<file path="src/rtl/ifu_pkg.sv">
// Shared definitions for the P7 instruction fetch unit.
// IF/ID bundle layout, reset/handler addresses and fetch bounds.
package ifu_pkg;

   localparam logic [31:0] PC_RESET_DEF   = 32'h0000_3000;
   localparam logic [31:0] PC_HANDLER_DEF = 32'h0000_4180;

   localparam logic [31:0] IM_LO = 32'h0000_3000;
   localparam logic [31:0] IM_HI = 32'h0000_4FFC;

   localparam logic [4:0]  EXC_ADEL = 5'd4;
   localparam logic [31:0] NOP      = 32'h0000_0000;

   typedef struct packed {
      logic [31:0] instr;
      logic [31:0] pc;
      logic [31:0] pc8;
      logic        valid;
      logic        bd;
      logic        exc;
      logic [4:0]  exccode;
   } if_id_t;

   localparam if_id_t IFID_CLEAR = '0;

   function automatic logic adel_fault(input logic [31:0] pc);
      return (pc[1:0] != 2'b00) || (pc < IM_LO) || (pc > IM_HI);
   endfunction

endpackage

</file>
<file path="src/rtl/ifu_ifid_reg.sv">
// IF/ID pipeline register with synchronous clear, flush, load and hold.
// A flushed slot carries the all-zero nop bundle.
module ifid_reg
   import ifu_pkg::*;
(
   input  logic   clk,
   input  logic   reset,
   input  logic   flush,
   input  logic   load,
   input  if_id_t d,
   output if_id_t q
);

   // clear on reset/flush, otherwise load or hold
   always_ff @(posedge clk) begin
      if (reset || flush) begin
         q <= IFID_CLEAR;
      end else if (load) begin
         q <= d;
      end
   end

endmodule

</file>
<file path="src/rtl/ifu.sv">
// Instruction fetch unit: PC register, next-PC priority mux, IF/ID.
// Optional fetch address check enabled by defining IFU_ADEL_CHECK_EN.
module ifu
   import ifu_pkg::*;
#(
   parameter logic [31:0] PC_RESET   = PC_RESET_DEF,
   parameter logic [31:0] PC_HANDLER = PC_HANDLER_DEF
)
(
   input  logic        clk,
   input  logic        reset,
   input  logic        stall,
   input  logic        redirect,
   input  logic [31:0] redirect_pc,
   input  logic        exc_req,
   input  logic        eret_req,
   input  logic [31:0] epc,
   output logic [31:0] pc_out,
   input  logic [31:0] instr_in,
   output logic [31:0] id_instr,
   output logic [31:0] id_pc,
   output logic [31:0] id_pc8,
   output logic        id_valid,
   output logic        id_bd,
   output logic        id_exc,
   output logic [4:0]  id_exccode
);

   logic [31:0] pc;
   logic [31:0] pc_next;
   logic        flush;
   logic        load;
   if_id_t      slot;
   if_id_t      ifid;

   assign flush = exc_req | eret_req;
   assign load  = ~stall;

   // next PC by priority: exception, eret, stall, redirect, sequential
   always_comb begin
      pc_next = pc + 32'd4;
      if (exc_req) begin
         pc_next = PC_HANDLER;
      end else if (eret_req) begin
         pc_next = epc;
      end else if (stall) begin
         pc_next = pc;
      end else if (redirect) begin
         pc_next = redirect_pc;
      end
   end

   // PC register; drives the fetch address directly
   always_ff @(posedge clk) begin
      if (reset) begin
         pc <= PC_RESET;
      end else begin
         pc <= pc_next;
      end
   end

   // bundle for the fetch in flight; a redirect marks it as delay slot
   always_comb begin
      slot         = IFID_CLEAR;
      slot.pc      = pc;
      slot.pc8     = pc + 32'd8;
      slot.valid   = 1'b1;
      slot.bd      = redirect;
`ifdef IFU_ADEL_CHECK_EN
      if (adel_fault(pc)) begin
         slot.instr   = NOP;
         slot.exc     = 1'b1;
         slot.exccode = EXC_ADEL;
      end else begin
         slot.instr   = instr_in;
      end
`else
      slot.instr   = instr_in;
`endif
   end

   ifid_reg u_ifid (
      .clk   (clk),
      .reset (reset),
      .flush (flush),
      .load  (load),
      .d     (slot),
      .q     (ifid)
   );

   assign pc_out     = pc;
   assign id_instr   = ifid.instr;
   assign id_pc      = ifid.pc;
   assign id_pc8     = ifid.pc8;
   assign id_valid   = ifid.valid;
   assign id_bd      = ifid.bd;
   assign id_exc     = ifid.exc;
   assign id_exccode = ifid.exccode;

endmodule

</file>
<file path="config.mk">
export PLATFORM = asap7
export DESIGN_NAME = ifu
export DESIGN_NICKNAME = d
export VERILOG_FILES = /design/src/rtl/ifu_pkg.sv /design/src/rtl/ifu_ifid_reg.sv /design/src/rtl/ifu.sv
export SDC_FILE = /design/constraint.sdc
export NUM_CORES = 1
export LEC_CHECK = 0
export ABC_AREA = 1
export ABC_CLOCK_PERIOD_IN_PS = 430
export BUFFER_PORTS_ARGS = -buffer_cell BUFx4_ASAP7_75t_R
export CAP_MARGIN = 10
export CORE_ASPECT_RATIO = 0.8
export CORE_MARGIN = 1
export CORE_UTILIZATION = 40
export CORNER = BC
export CTS_CLUSTER_SIZE = 10
export DETAILED_ROUTE_END_ITERATION = 16
export GPL_TIMING_DRIVEN = 0
export SYNTH_ARGS = -nofsm -noshare
export SYNTH_HDL_FRONTEND = slang
export SYNTH_SLANG_ARGS = --single-unit
</file>
<file path="constraint.sdc">
# times in ps, capacitances in fF
create_clock -name clk -period 430 [get_ports clk]
set_input_delay 43 -clock clk [delete_from_list [all_inputs] [get_ports clk]]
set_output_delay 43 -clock clk [all_outputs]
set_load 5 [all_outputs]
</file>
; Word-level counts from Yosys, hierarchy flattened
; Cells that the tools add are included.
[totals]
regBits = 130
output_inout_bits = 136
[classes]
n_reduce_logical = 2
addsub = 2
n_eq_ne = 2
n_mux = 4
bitwise_logic = 1
[ops]
columns = operator, n
row1 = two-way mux 32 bit, 3
row2 = "adder 32 x 3 -> 32 bit, second input constant", 1
row3 = "adder 32 x 4 -> 32 bit, second input constant", 1
row4 = two-way mux 15 bit, 1
row5 = "!= test 3 x 1 -> 1 bit, second input constant", 1
row6 = "!= test 2 x 1 -> 1 bit, second input constant", 1
row7 = OR reduction 2 bit, 1
row8 = logical OR 1 bit, 1
row9 = bitwise OR 1 bit, 1

; Depth between registers and ports, before layout
; Gate-level depths: netlist of run 1.
[depth]
word_depth = 5
depth_mapped = 9
depth_no_buf = 8

; By module
; From an unflattened synthesis of run 1, not the netlist that was laid out.
[unflattened]
cells_unflattened = 1024
hier_area_um2 = 121.991
[by_module_without_submodules]
columns = mod, n_inst, cells_each, seq_area_each_um2, area_per_inst_um2
row1 = ifid_reg, 1, 558, 30.326, 69.095
row2 = ifu, 1, 466, 9.331, 52.896

; Worst setup path after synthesis of run 1
; OpenSTA, ideal clock, no wires.
[synth_timing]
path_type = reg-to-reg
startpoint = register pc[4] (netlist: pc_out[4])
endpoint = register u_ifid.q[30] in the netlist's numbering
t_arrival_ps = 176.7
path_buffers = 0
stages_incl_launch_ff = 8
setup_time_ps = 15.1
required_time_ps = 414.9
path_slack_ps = 238.3
synth_period_minus_slack_ps = 191.7
cell_sequence = DFFHQNx1 NOR2x2 NAND2x1 NOR2x2 NAND2x1 NOR2x1 XOR2x2 OA21x2
[synth_between]
elab_chain_len = 1
[synth_rtl]
columns = item, line_no
row1 = start: declaration, ifu.sv:29  ; logic [31:0] pc;
row2 = start signal: assignment, ifu.sv:58  ; pc <= pc_next;
row3 = adder 32 x 4 -> 32 bit, ifu.sv:66  ; slot.pc8 = pc + 32'd8;
row4 = end signal: assignment, ifu_ifid_reg.sv:17  ; q <= IFID_CLEAR;
row5 = end signal: assignment, ifu_ifid_reg.sv:19  ; q <= d;
row6 = end: declaration, ifu_ifid_reg.sv:11  ; output if_id_t q
; No other way between the ends.
; A chain may end at the register's enable or synchronous reset.

; Worst setup path after layout of run 1
[layout_timing]
startpoint = register pc[10] (netlist: pc_out[10])
endpoint = output pc_out[10]
[layout_lines]
columns = item, line_no
row1 = end: declaration, ifu.sv:18  ; output logic [31:0] pc_out,
; No word-level cell between the ends.

==> results of run 1 <==
-- cells by family (layout without fill, tap and decap cells) --
logic type / count (synthesis) / in the layout
flip-flops: 127 / 127
AND/OR/NAND/NOR: 302 / 302
AO/OA/AOI/OAI: 259 / 259
other: 1 / 6
XOR/XNOR: 20 / 20
buffers and inverters: 268 / 551
-- Yosys cell counts, types with 9 or more instances --
| cell | number |
|---|---|
| INVx1 | 157 |
| DFFHQNx1 | 127 |
| NOR2x1 | 124 |
| AO21x1 | 114 |
| BUFx2 | 94 |
| AND2x2 | 76 |
| NAND2x1 | 63 |
| OA21x2 | 45 |
| AOI21x1 | 43 |
| OAI21x1 | 18 |
| AOI221x1 | 17 |
| XOR2x2 | 16 |
| NAND3x1 | 12 |
| AO22x1 | 10 |
| BUFx3 | 9 |
-- worst max path at each step --
| stage | to | slack, ps | cells after the start | from |
|---|---|---|---|---|
| after detailed placement | u_ifid.q[30]$_SDFFE_PP0N_ | 220 | 7 | pc_out[4]$_SDFFE_PP0P_ |
| after global routing | pc_out[10] | 195 | 3 | pc_out[10]$_SDFFE_PP0P_ |
| after global placement | pc_out[29]$_SDFFE_PP0P_ | 221 | 8 | pc_out[4]$_SDFFE_PP0P_ |
| final | pc_out[10] | 203 | 3 | pc_out[10]$_SDFFE_PP0P_ |
| after CTS | pc_out[13] | 200 | 3 | pc_out[13]$_SDFFE_PP1P_ |
| after floorplan | u_ifid.q[30]$_SDFFE_PP0N_ | 238 | 7 | pc_out[4]$_SDFFE_PP0P_ |
-- flip-flops by register name, summed over array words and instances, names as in the netlist --
name and count:
pc_out 32, u_ifid.q 95
-- power breakdown --
| part | total (µW) | internal, µW | switching (µW) |
|---|---|---|---|
| clock | 570 | 349 | 221 |
| sequential | 468 | 460 | 8.06 |
| combinational | 220 | 106 | 113 |
-- through the flow --
stage / hold WS, ps / total power (µW) / utilization
finish: 2.527 / 1257 / 0.5299
global route: 0.2350 / 1285 / 0.5299
CTS: 0.007959 / 1263 / 0.5280
detailed placement: 45.57 / 697.1 / 0.5015
global placement: 45.37 / 697.0 / 0.5015
floorplan: 44.06 / 624.1 / -
-- timing repair --
item | 4_1_cts | 5_1_grt
hold buffers | 15 | 7
endpoints found under the hold margin | 12 | 7
endpoints found under the setup margin | 0 | 0
-- worst reg2reg max path: cells and delay by family (launching register included) --
kind / cells / stage delay, ps
AND/OR/NAND/NOR: 6 / 132
AO/OA/AOI/OAI: 1 / 11
flip-flops: 1 / 58
-- per-layer routing --
metal,vias up,part of all wire,GRT usage
M1,3555,-,-
M2,4655,0.46,0.2703
M3,522,0.41,0.1796
M4,131,0.096,0.04050
M5,0,0.037,0.02334
M6,0,0,0
M7,-,0,0
-- layout make-up --
cell class	instances	area (µm²)
flip-flops and latches	127	37.03
repair buffers	251	24.98
tie cells	6	0.2624
clock buffers	22	4.986
clock inverters	10	1.254
multi-input cells	581	59.62
fillers	1609	130.1
well taps	110	3.208
plain buffers	107	8.136
inverters	161	7.115
==> impl_metrics.csv, run 1 <==
group,metric,value,unit
route,dr_wl_m3,1249,µm
logic_synthesis,yosys.area_share.simple,0.2524,
floorplan,core,276.7,µm²
global_route,grt_pass1_wl,4508,µm
timing,period_needed,227.2,ps
final_layout,syn_to_final_growth,30.95,%
clock_network,root_buffer,"BUFx4",
timing,hold_viol,0,
job,drv_cap,0,
global_route,grt_pass1_vias,8007,
route,drt-m2-wl,1384,µm
logic_synthesis,syn_area_per_cell,0.1146,µm²
critical_path,path_cells,"INVx1 -> BUFx2 -> BUFx4",
logic_synthesis,ys_seq_area_frac,0.3308,
timing,slew_viol_final,0,
clock_network,clock_path_buffers,2,
floorplan,io-pin-count,238,
timing,clock_skew,4.512,ps
route,routedWlPerCell,2.211,µm
clock_network,cts_resized,0,
clock_network,clock-sinks,127,
place,post-place-ws,220.4,ps
clock_network,postCtsSetupBuffers,0,
final_layout,antenna_cells,0,
timing,period_share,0.5285,
logic_synthesis,synth_cells,977,
hold_path,min_path_cells,3,
floorplan,chipHeight,16.96,µm
critical_path,max_stage_delay,55,ps
route,drtAntennaViolNets,0,
logic_synthesis,synth_comb_area_leader,"simple AND/OR/NAND/NOR gates",
route,wl,3040,µm
floorplan,dieArea,351.2,µm²
critical_path,crit_family,"buffers and inverters",
clock_network,clk_latency,63,ps
final_layout,layout_common_cells,"230 x BUFx4, 157 x INVx1, 127 x DFFHQNx1",
route,detail_route.first_pass.iterations,4,
critical_path,worstRegToRegCells,7,
logic_synthesis,synth.distinct_cells,32,
critical_path,arrival,184,ps
critical_path,critPathBufInv,3,
status,status,"completed",
logic_synthesis,netlist.area_leader.share,0.3308,
timing,setup_viol,0,
global_route,grt_overflow,0,
timing,setup_tns,0,ps
timing,relSlewSlack,0.8171,
final_layout,fin_nets,1354,
logic_synthesis,synth_compound_area_frac,0.2510,
hold_path,whs_endpoint,"pc_out[3]$_SDFFE_PP0P_",
logic_synthesis,synth_fa_ha_area_frac,0,
hold_path,hold_start,"redirect_pc[3]",
critical_path,r2r-start,"pc_out[4]$_SDFFE_PP0P_",
route,drcViolationCount,0,
clock_network,htree_levels,4,
critical_path,crit_fanout,5,
timing,worst_pin_slew,58.52,ps
route,viasPerCell,6.446,
logic_synthesis,synth_warnings,1,
critical_path,crit_slowest_cell,"DFFHQNx1",
place,dpl_cell_area,138.7,µm²
critical_path,start_kind,"register",
route,wl_m4,292,µm
clock_network,cts_buffers,17,
final_layout,final_common_cell,"BUFx4",
logic_synthesis,synthFlopType,"DFFHQNx1",
timing,rsz0062_at_grt,"no",
final_layout,finalInstanceArea,146.6,µm²
power_and_ir_drop,ir_drop,0.003717,V
floorplan,num_rows,55,
logic_synthesis,ys_ff_latch,127,
logic_synthesis,async_reset_ff_frac,0,
final_layout,instances_no_fill,1375,
route,num_vias,8863,
critical_path,reg2reg_slack,220,ps
floorplan,initial_core_util,0.4046,
power_and_ir_drop,power_density,8578,mW/mm²
final_layout,layout-drive-gt1-share,0.4364,
critical_path,path_class,"reg2out",
logic_synthesis,synth_area_leaders,"DFFHQNx1 33%, NOR2x1 9.7%, AO21x1 8.9%",
place,io_buffer_count,229,
logic_synthesis,syn_area,111.9,µm²
critical_path,required,387,ps
timing,fmax,4.401,GHz
clock_network,cts.reportedPaths.clkPinSlew,12,ps
critical_path,r2r-end,"u_ifid.q[27]$_SDFFE_PP0N_",
hold_path,hold_class,"in2reg",
place,dp.cells,1321,
place,dp.final_hpwl,2469,µm
critical_path,worst_setup_path_end_kind,"output pin",
global_route,grtUsageTotal,0.1044,
route,drt_iter0_drc,105,
global_route,grt_max_degree,17,
logic_synthesis,synth_xor_xnor_area_share,0.02917,
place,gp_congestion,0.5670,
power_and_ir_drop,p_leak,0.09448,µW
clock_network,cts_tree,"done",
timing,fin_ws,202.8,ps
logic_synthesis,yosysTopAreaCell,"DFFHQNx1",
floorplan,die_w,20.70,µm
Note: power is estimated with default switching activity, not from simulation.
==> inputs of run 2 (changes only) <==
ABC_CLOCK_PERIOD_IN_PS = 205   (was 430)
PLACE_DENSITY = 0.67   (was not set)
clock period = 205 ps   (was 430 ps; I/O delays follow)
==> run 2 against run 1 <==
Global-route usage grew 0.45 points. Hold slack lost 0.50 ps. Final cell count grew 13%. Die area is the same. Core utilization grew 4.9 points. Worst setup slack lost 200 ps. First-iteration DRC count grew 21%. Sequential share of layout area shrank 2.1 points. Via count grew 10%. Critical path depth grew 6. Count of clock-buffer cells in the layout shrank 3. Critical path type is now reg2reg.
==> impl_metrics.csv, run 2 (same netlist as run 1, synthesis figures left out) <==
group,metric,value,unit
power_and_ir_drop,ir_drop,0.006604,V
timing,setup_tns,0,ps
place,io_buffer_count,229,
status,status,"completed",
final_layout,fin_nets,1526,
place,dp.cells,1321,
hold_path,hold_class,"in2reg",
timing,clock_skew,4.812,ps
critical_path,required,265,ps
timing,fmax,4.957,GHz
route,routedWlPerCell,2.043,µm
final_layout,final_common_cell,"BUFx2",
final_layout,multi_input_area,59.62,µm²
place,dpl_cell_area,138.7,µm²
critical_path,arrival,261,ps
critical_path,crit_fanout,8,
final_layout,finalInstanceArea,160.0,µm²
place,gp_congestion,0.5682,
final_layout,antenna_cells,0,
global_route,grt_overflow,0,
route,wl_m4,319,µm
floorplan,dieArea,351.2,µm²
final_layout,syn_to_final_growth,42.97,%
critical_path,start_kind,"register",
route,detail_route.first_pass.iterations,4,
floorplan,initial_core_util,0.4046,
floorplan,chipHeight,16.96,µm
timing,relSlewSlack,0.8339,
final_layout,instances_no_fill,1547,
critical_path,worst_setup_path_end_kind,"register",
job,drv_cap,0,
floorplan,io-pin-count,238,
timing,worst_pin_slew,53.14,ps
route,num_vias,9762,
timing,slew_viol_final,0,
clock_network,cts.reportedPaths.clkPinSlew,13,ps
power_and_ir_drop,power_density,16760,mW/mm²
final_layout,fillCellCount,1493,
clock_network,clk_latency,65,ps
route,dr_wl_m3,1394,µm
global_route,grtUsageTotal,0.1089,
final_layout,top_register,"u_ifid.q",
timing,rsz0062_at_grt,"no",
place,dp.final_hpwl,2421,µm
global_route,grt_pass1_wl,4765,µm
final_layout,largest_register_ffs,95,
floorplan,core,276.7,µm²
clock_network,clock-sinks,127,
route,drcViolationCount,0,
final_layout,layout_common_cells,"283 x BUFx2, 230 x BUFx4, 156 x INVx1",
route,drtAntennaViolNets,0,
route,drt_iter0_drc,127,
route,viasPerCell,6.310,
floorplan,die_w,20.70,µm
critical_path,path_class,"reg2reg",
clock_network,clock_path_buffers,2,
clock_network,cts_tree,"done",
timing,period_needed,201.7,ps
power_and_ir_drop,p_leak,0.1025,µW
clock_network,cts_buffers,17,
floorplan,num_rows,55,
timing,hold_viol,0,
timing,period_share,0.9841,
timing,setup_viol,0,
final_layout,register_area,37.11,µm²
final_layout,layout-drive-gt1-share,0.5080,
clock_network,htree_levels,4,
global_route,grt_max_degree,17,
route,wl,3161,µm
route,drt-m2-wl,1328,µm
global_route,grt_pass1_vias,8913,
clock_network,root_buffer,"BUFx4",
[run 2: cell count changes in the layout (fill, tap and decap cells not counted), sizes merged]
cell | previous run | this run
BUF | 380 | 549
CKINVDC | 1 | 6
INV | 170 | 168
[run 2: final timing paths]
| kind | start | to | slack, ps | cells past startpoint |
|---|---|---|---|---|
| worst max-delay path | pc_out[6]$_SDFFE_PP0P_ | pc_out[24]$_SDFFE_PP0P_ | 3 | 9 |
| worst min-delay path | epc[26] | pc_out[26]$_SDFFE_PP0P_ | 2 | 5 |
| worst max register to register | pc_out[6]$_SDFFE_PP0P_ | pc_out[24]$_SDFFE_PP0P_ | 3 | 9 |
| worst min register to register | u_ifid.q[36]$_SDFFE_PP0N_ | u_ifid.q[36]$_SDFFE_PP0N_ | 45 | 2 |
[run 2: what timing repair did]
| action | CTS | global route |
|---|---|---|
| setup buffers | 0 | 5 |
| resized for setup | 2 | 4 |
| hold buffers | 188 | 1 |
| pin swaps | 0 | 3 |
| hold endpoints to repair | 63 | 1 |
| endpoints found under the setup margin | 15 | 18 |
[run 2: stage by stage]
step                      worst slack [ps]  power, µW  hold WS [ps]    util
after floorplan                      13.28       1309         22.81       -
after global placement              -6.877       1460         42.39  0.5015
after detailed placement            -7.061       1461         42.65  0.5015
after CTS                            1.587       2685        0.1472  0.5764
after global routing                0.3563       2743        0.6711  0.5785
final                                3.253       2683         2.029  0.5785
[run 2: report_power, final]
group          total, µW  internal [µW]  switching, µW  leakage [µW]
sequential           982            965           17.1        0.0210
combinational        539            281            258        0.0760
clock               1160            652            510       0.00545
total               2680           1900            785         0.102
[run 2: worst max-delay path: stages (launching register included)]
cell and delay, ps:
DFFHQNx1 38, BUFx4f 20, NOR2x1 17, NAND3x1 23, NOR2x1 28, INVx1 20, OAI21x1 11, NAND3x1 12
AOI21x1 8, BUFx2 14
[run 2: layout make-up]
class,instances,share of cell area
clock inverters,13,0.01722
clock buffers,19,0.02651
plain buffers,107,0.05083
flip-flops and latches,127,0.2318
inverters,161,0.04455
repair buffers,423,0.2349
tie cells,6,0.001640
well taps,110,0.02004
multi-input cells,581,0.3725
[run 2: metal layers]
layer	vias up	part of all wire	GRT usage
M4	143	0.10	0.03741
M7	-	0	0
M3	610	0.44	0.2037
M1	3897	-	-
M5	0	0.038	0.02722
M2	5112	0.42	0.2649
M6	0	0	0
==> inputs of run 3 (changes only) <==
==> constraint.sdc (replaced) <==
# times in ps, capacitances in fF
create_clock -name clk -period 205 [get_ports clk]
set_input_delay 30.75 -clock clk [delete_from_list [all_inputs] [get_ports clk]]
set_output_delay 30.75 -clock clk [all_outputs]
set_load 5 [all_outputs]
==> run 3 against run 2 <==
Design area down 1.9%. Sequential power about the same. Critical path type unchanged. Non-clock buffer count down 57.
==> impl_metrics.csv, run 3 (same netlist as run 1, synthesis figures left out) <==
group,metric,value,unit
global_route,use_m3,0.1914,
global_route,grt_overflow,0,
timing,relSlewSlack,0.8309,
floorplan,die_w,20.70,µm
floorplan,core,276.7,µm²
timing,hold_viol,0,
final_layout,fillCellCount,1495,
floorplan,num_rows,55,
final_layout,multi_input_area,59.79,µm²
route,wl,3058,µm
critical_path,arrival,256,ps
clock_network,htree_levels,4,
route,viasPerCell,6.358,
timing,period_needed,200.5,ps
route,drtAntennaViolNets,0,
global_route,grt_pass1_vias,8590,
timing,fin_ws,4.534,ps
place,dp.final_hpwl,2421,µm
critical_path,reg2reg_slack,5,ps
final_layout,largest_register_ffs,95,
clock_network,cts.reportedPaths.clkPinSlew,13,ps
place,post-place-ws,-7.061,ps
route,num_vias,9473,
timing,setup_viol,0,
critical_path,required,260,ps
power_and_ir_drop,power_density,16990,mW/mm²
final_layout,layout_common_cells,"229 x BUFx4, 194 x BUFx2, 153 x INVx1",
final_layout,top_register,"u_ifid.q",
power_and_ir_drop,ir_drop,0.006544,V
clock_network,clock-sinks,127,
timing,period_share,0.9779,
place,dp.cells,1321,
final_layout,register_area,37.16,µm²
floorplan,initial_core_util,0.4046,
route,detail_route.first_pass.iterations,4,
place,io_buffer_count,229,
clock_network,root_buffer,"BUFx4",
global_route,grt_use_m4,0.03807,
floorplan,io-pin-count,238,
route,routedWlPerCell,2.052,µm
final_layout,syn_to_final_growth,40.28,%
critical_path,worst_setup_path_end_kind,"register",
timing,rsz0062_at_grt,"yes",
timing,clock_skew,4.364,ps
timing,hold_ws,2.500,ps
global_route,grtUsageTotal,0.1055,
clock_network,clk_latency,64,ps
place,gp_congestion,0.5682,
power_and_ir_drop,p_total,2668,µW
critical_path,crit_fanout,8,
hold_path,hold_class,"in2reg",
critical_path,path_class,"reg2reg",
final_layout,antenna_cells,0,
floorplan,chipHeight,16.96,µm
final_layout,instances_no_fill,1490,
global_route,grt_pass1_wl,4603,µm
critical_path,start_kind,"register",
final_layout,final_common_cell,"BUFx4",
timing,slew_viol_final,0,
final_layout,final_util,0.5676,
route,drt_iter0_drc,111,
final_layout,fin_nets,1469,
final_layout,layout-drive-gt1-share,0.4949,
clock_network,cts_buffers,17,
clock_network,clock_path_buffers,2,
global_route,grt_max_degree,17,
job,drv_cap,0,
power_and_ir_drop,p_leak,0.1034,µW
timing,fmax,4.988,GHz
global_route,grt_util_m2,0.2612,
timing,worst_pin_slew,54.10,ps
floorplan,dieArea,351.2,µm²
route,drcViolationCount,0,
clock_network,cts_tree,"done",
status,status,"completed",
global_route,grt-busiest-layer,"M2",
[run 3: layout make-up]
class	instances	area share
Inverter	161	0.04577
Clock inverter	13	0.01755
Multi-Input combinational cell	581	0.3807
Clock buffer	19	0.02702
Tie cell	6	0.001671
Buffer	107	0.05533
Tap cell	110	0.02043
Sequential cell	127	0.2367
Timing Repair Buffer	366	0.2148
[run 3: path summary, 6_finish.rpt]
path	from	endpoint	depth (start not counted)
max reg2reg	pc_out[6]$_SDFFE_PP0P_	pc_out[25]$_SDFFE_PP0P_	9
min reg2reg	u_ifid.q[36]$_SDFFE_PP0N_	u_ifid.q[36]$_SDFFE_PP0N_	2
max	pc_out[6]$_SDFFE_PP0P_	pc_out[25]$_SDFFE_PP0P_	9
min	redirect_pc[8]	pc_out[8]$_SDFFE_PP0P_	3
[run 3: what timing repair did]
| action | in CTS | in global routing |
|---|---|---|
| hold endpoints to repair | 56 | 2 |
| setup buffers | 4 | 21 |
| pin swaps | 0 | 2 |
| resized for setup | 15 | 23 |
| endpoints found under the setup margin | 26 | 26 |
| hold buffers | 110 | 2 |
[run 3: metrics by stage]
stage | setup TNS (ps) | cell area (µm²)
4_1_cts | 0 | 154.4
3_3_place_gp | -71.61 | 138.7
5_1_grt | -3.611 | 157.0
2_1_floorplan | 0 | 112.2
3_5_place_dp | -62.77 | 138.7
6_report | 0 | 157.0
[run 3: layer usage]
metal  up-vias  routed length, µm
M1        3782                  -
M2        4956               1326
M3         586               1310
M4         149                303
M5           0                118
M6           0                  0
M7           -                  0
[run 3: power by group]
part | internal, µW | switching [µW] | total (µW) | leakage, µW
logic | 269 | 254 | 523 | 0.0768
clock network | 652 | 512 | 1160 | 0.00545
registers | 965 | 15.6 | 981 | 0.0212
total | 1890 | 781 | 2670 | 0.103
[run 3: worst max-delay path, stage by stage, from the launching register on]
cell	delay (ps)
DFFHQNx1	38
BUFx4f	20
NOR2x1	17
NAND2x1	21
NOR2x1	19
INVx1	22
OA21x2	22
NAND2x1	8
AOI21x1	9
BUFx2	13
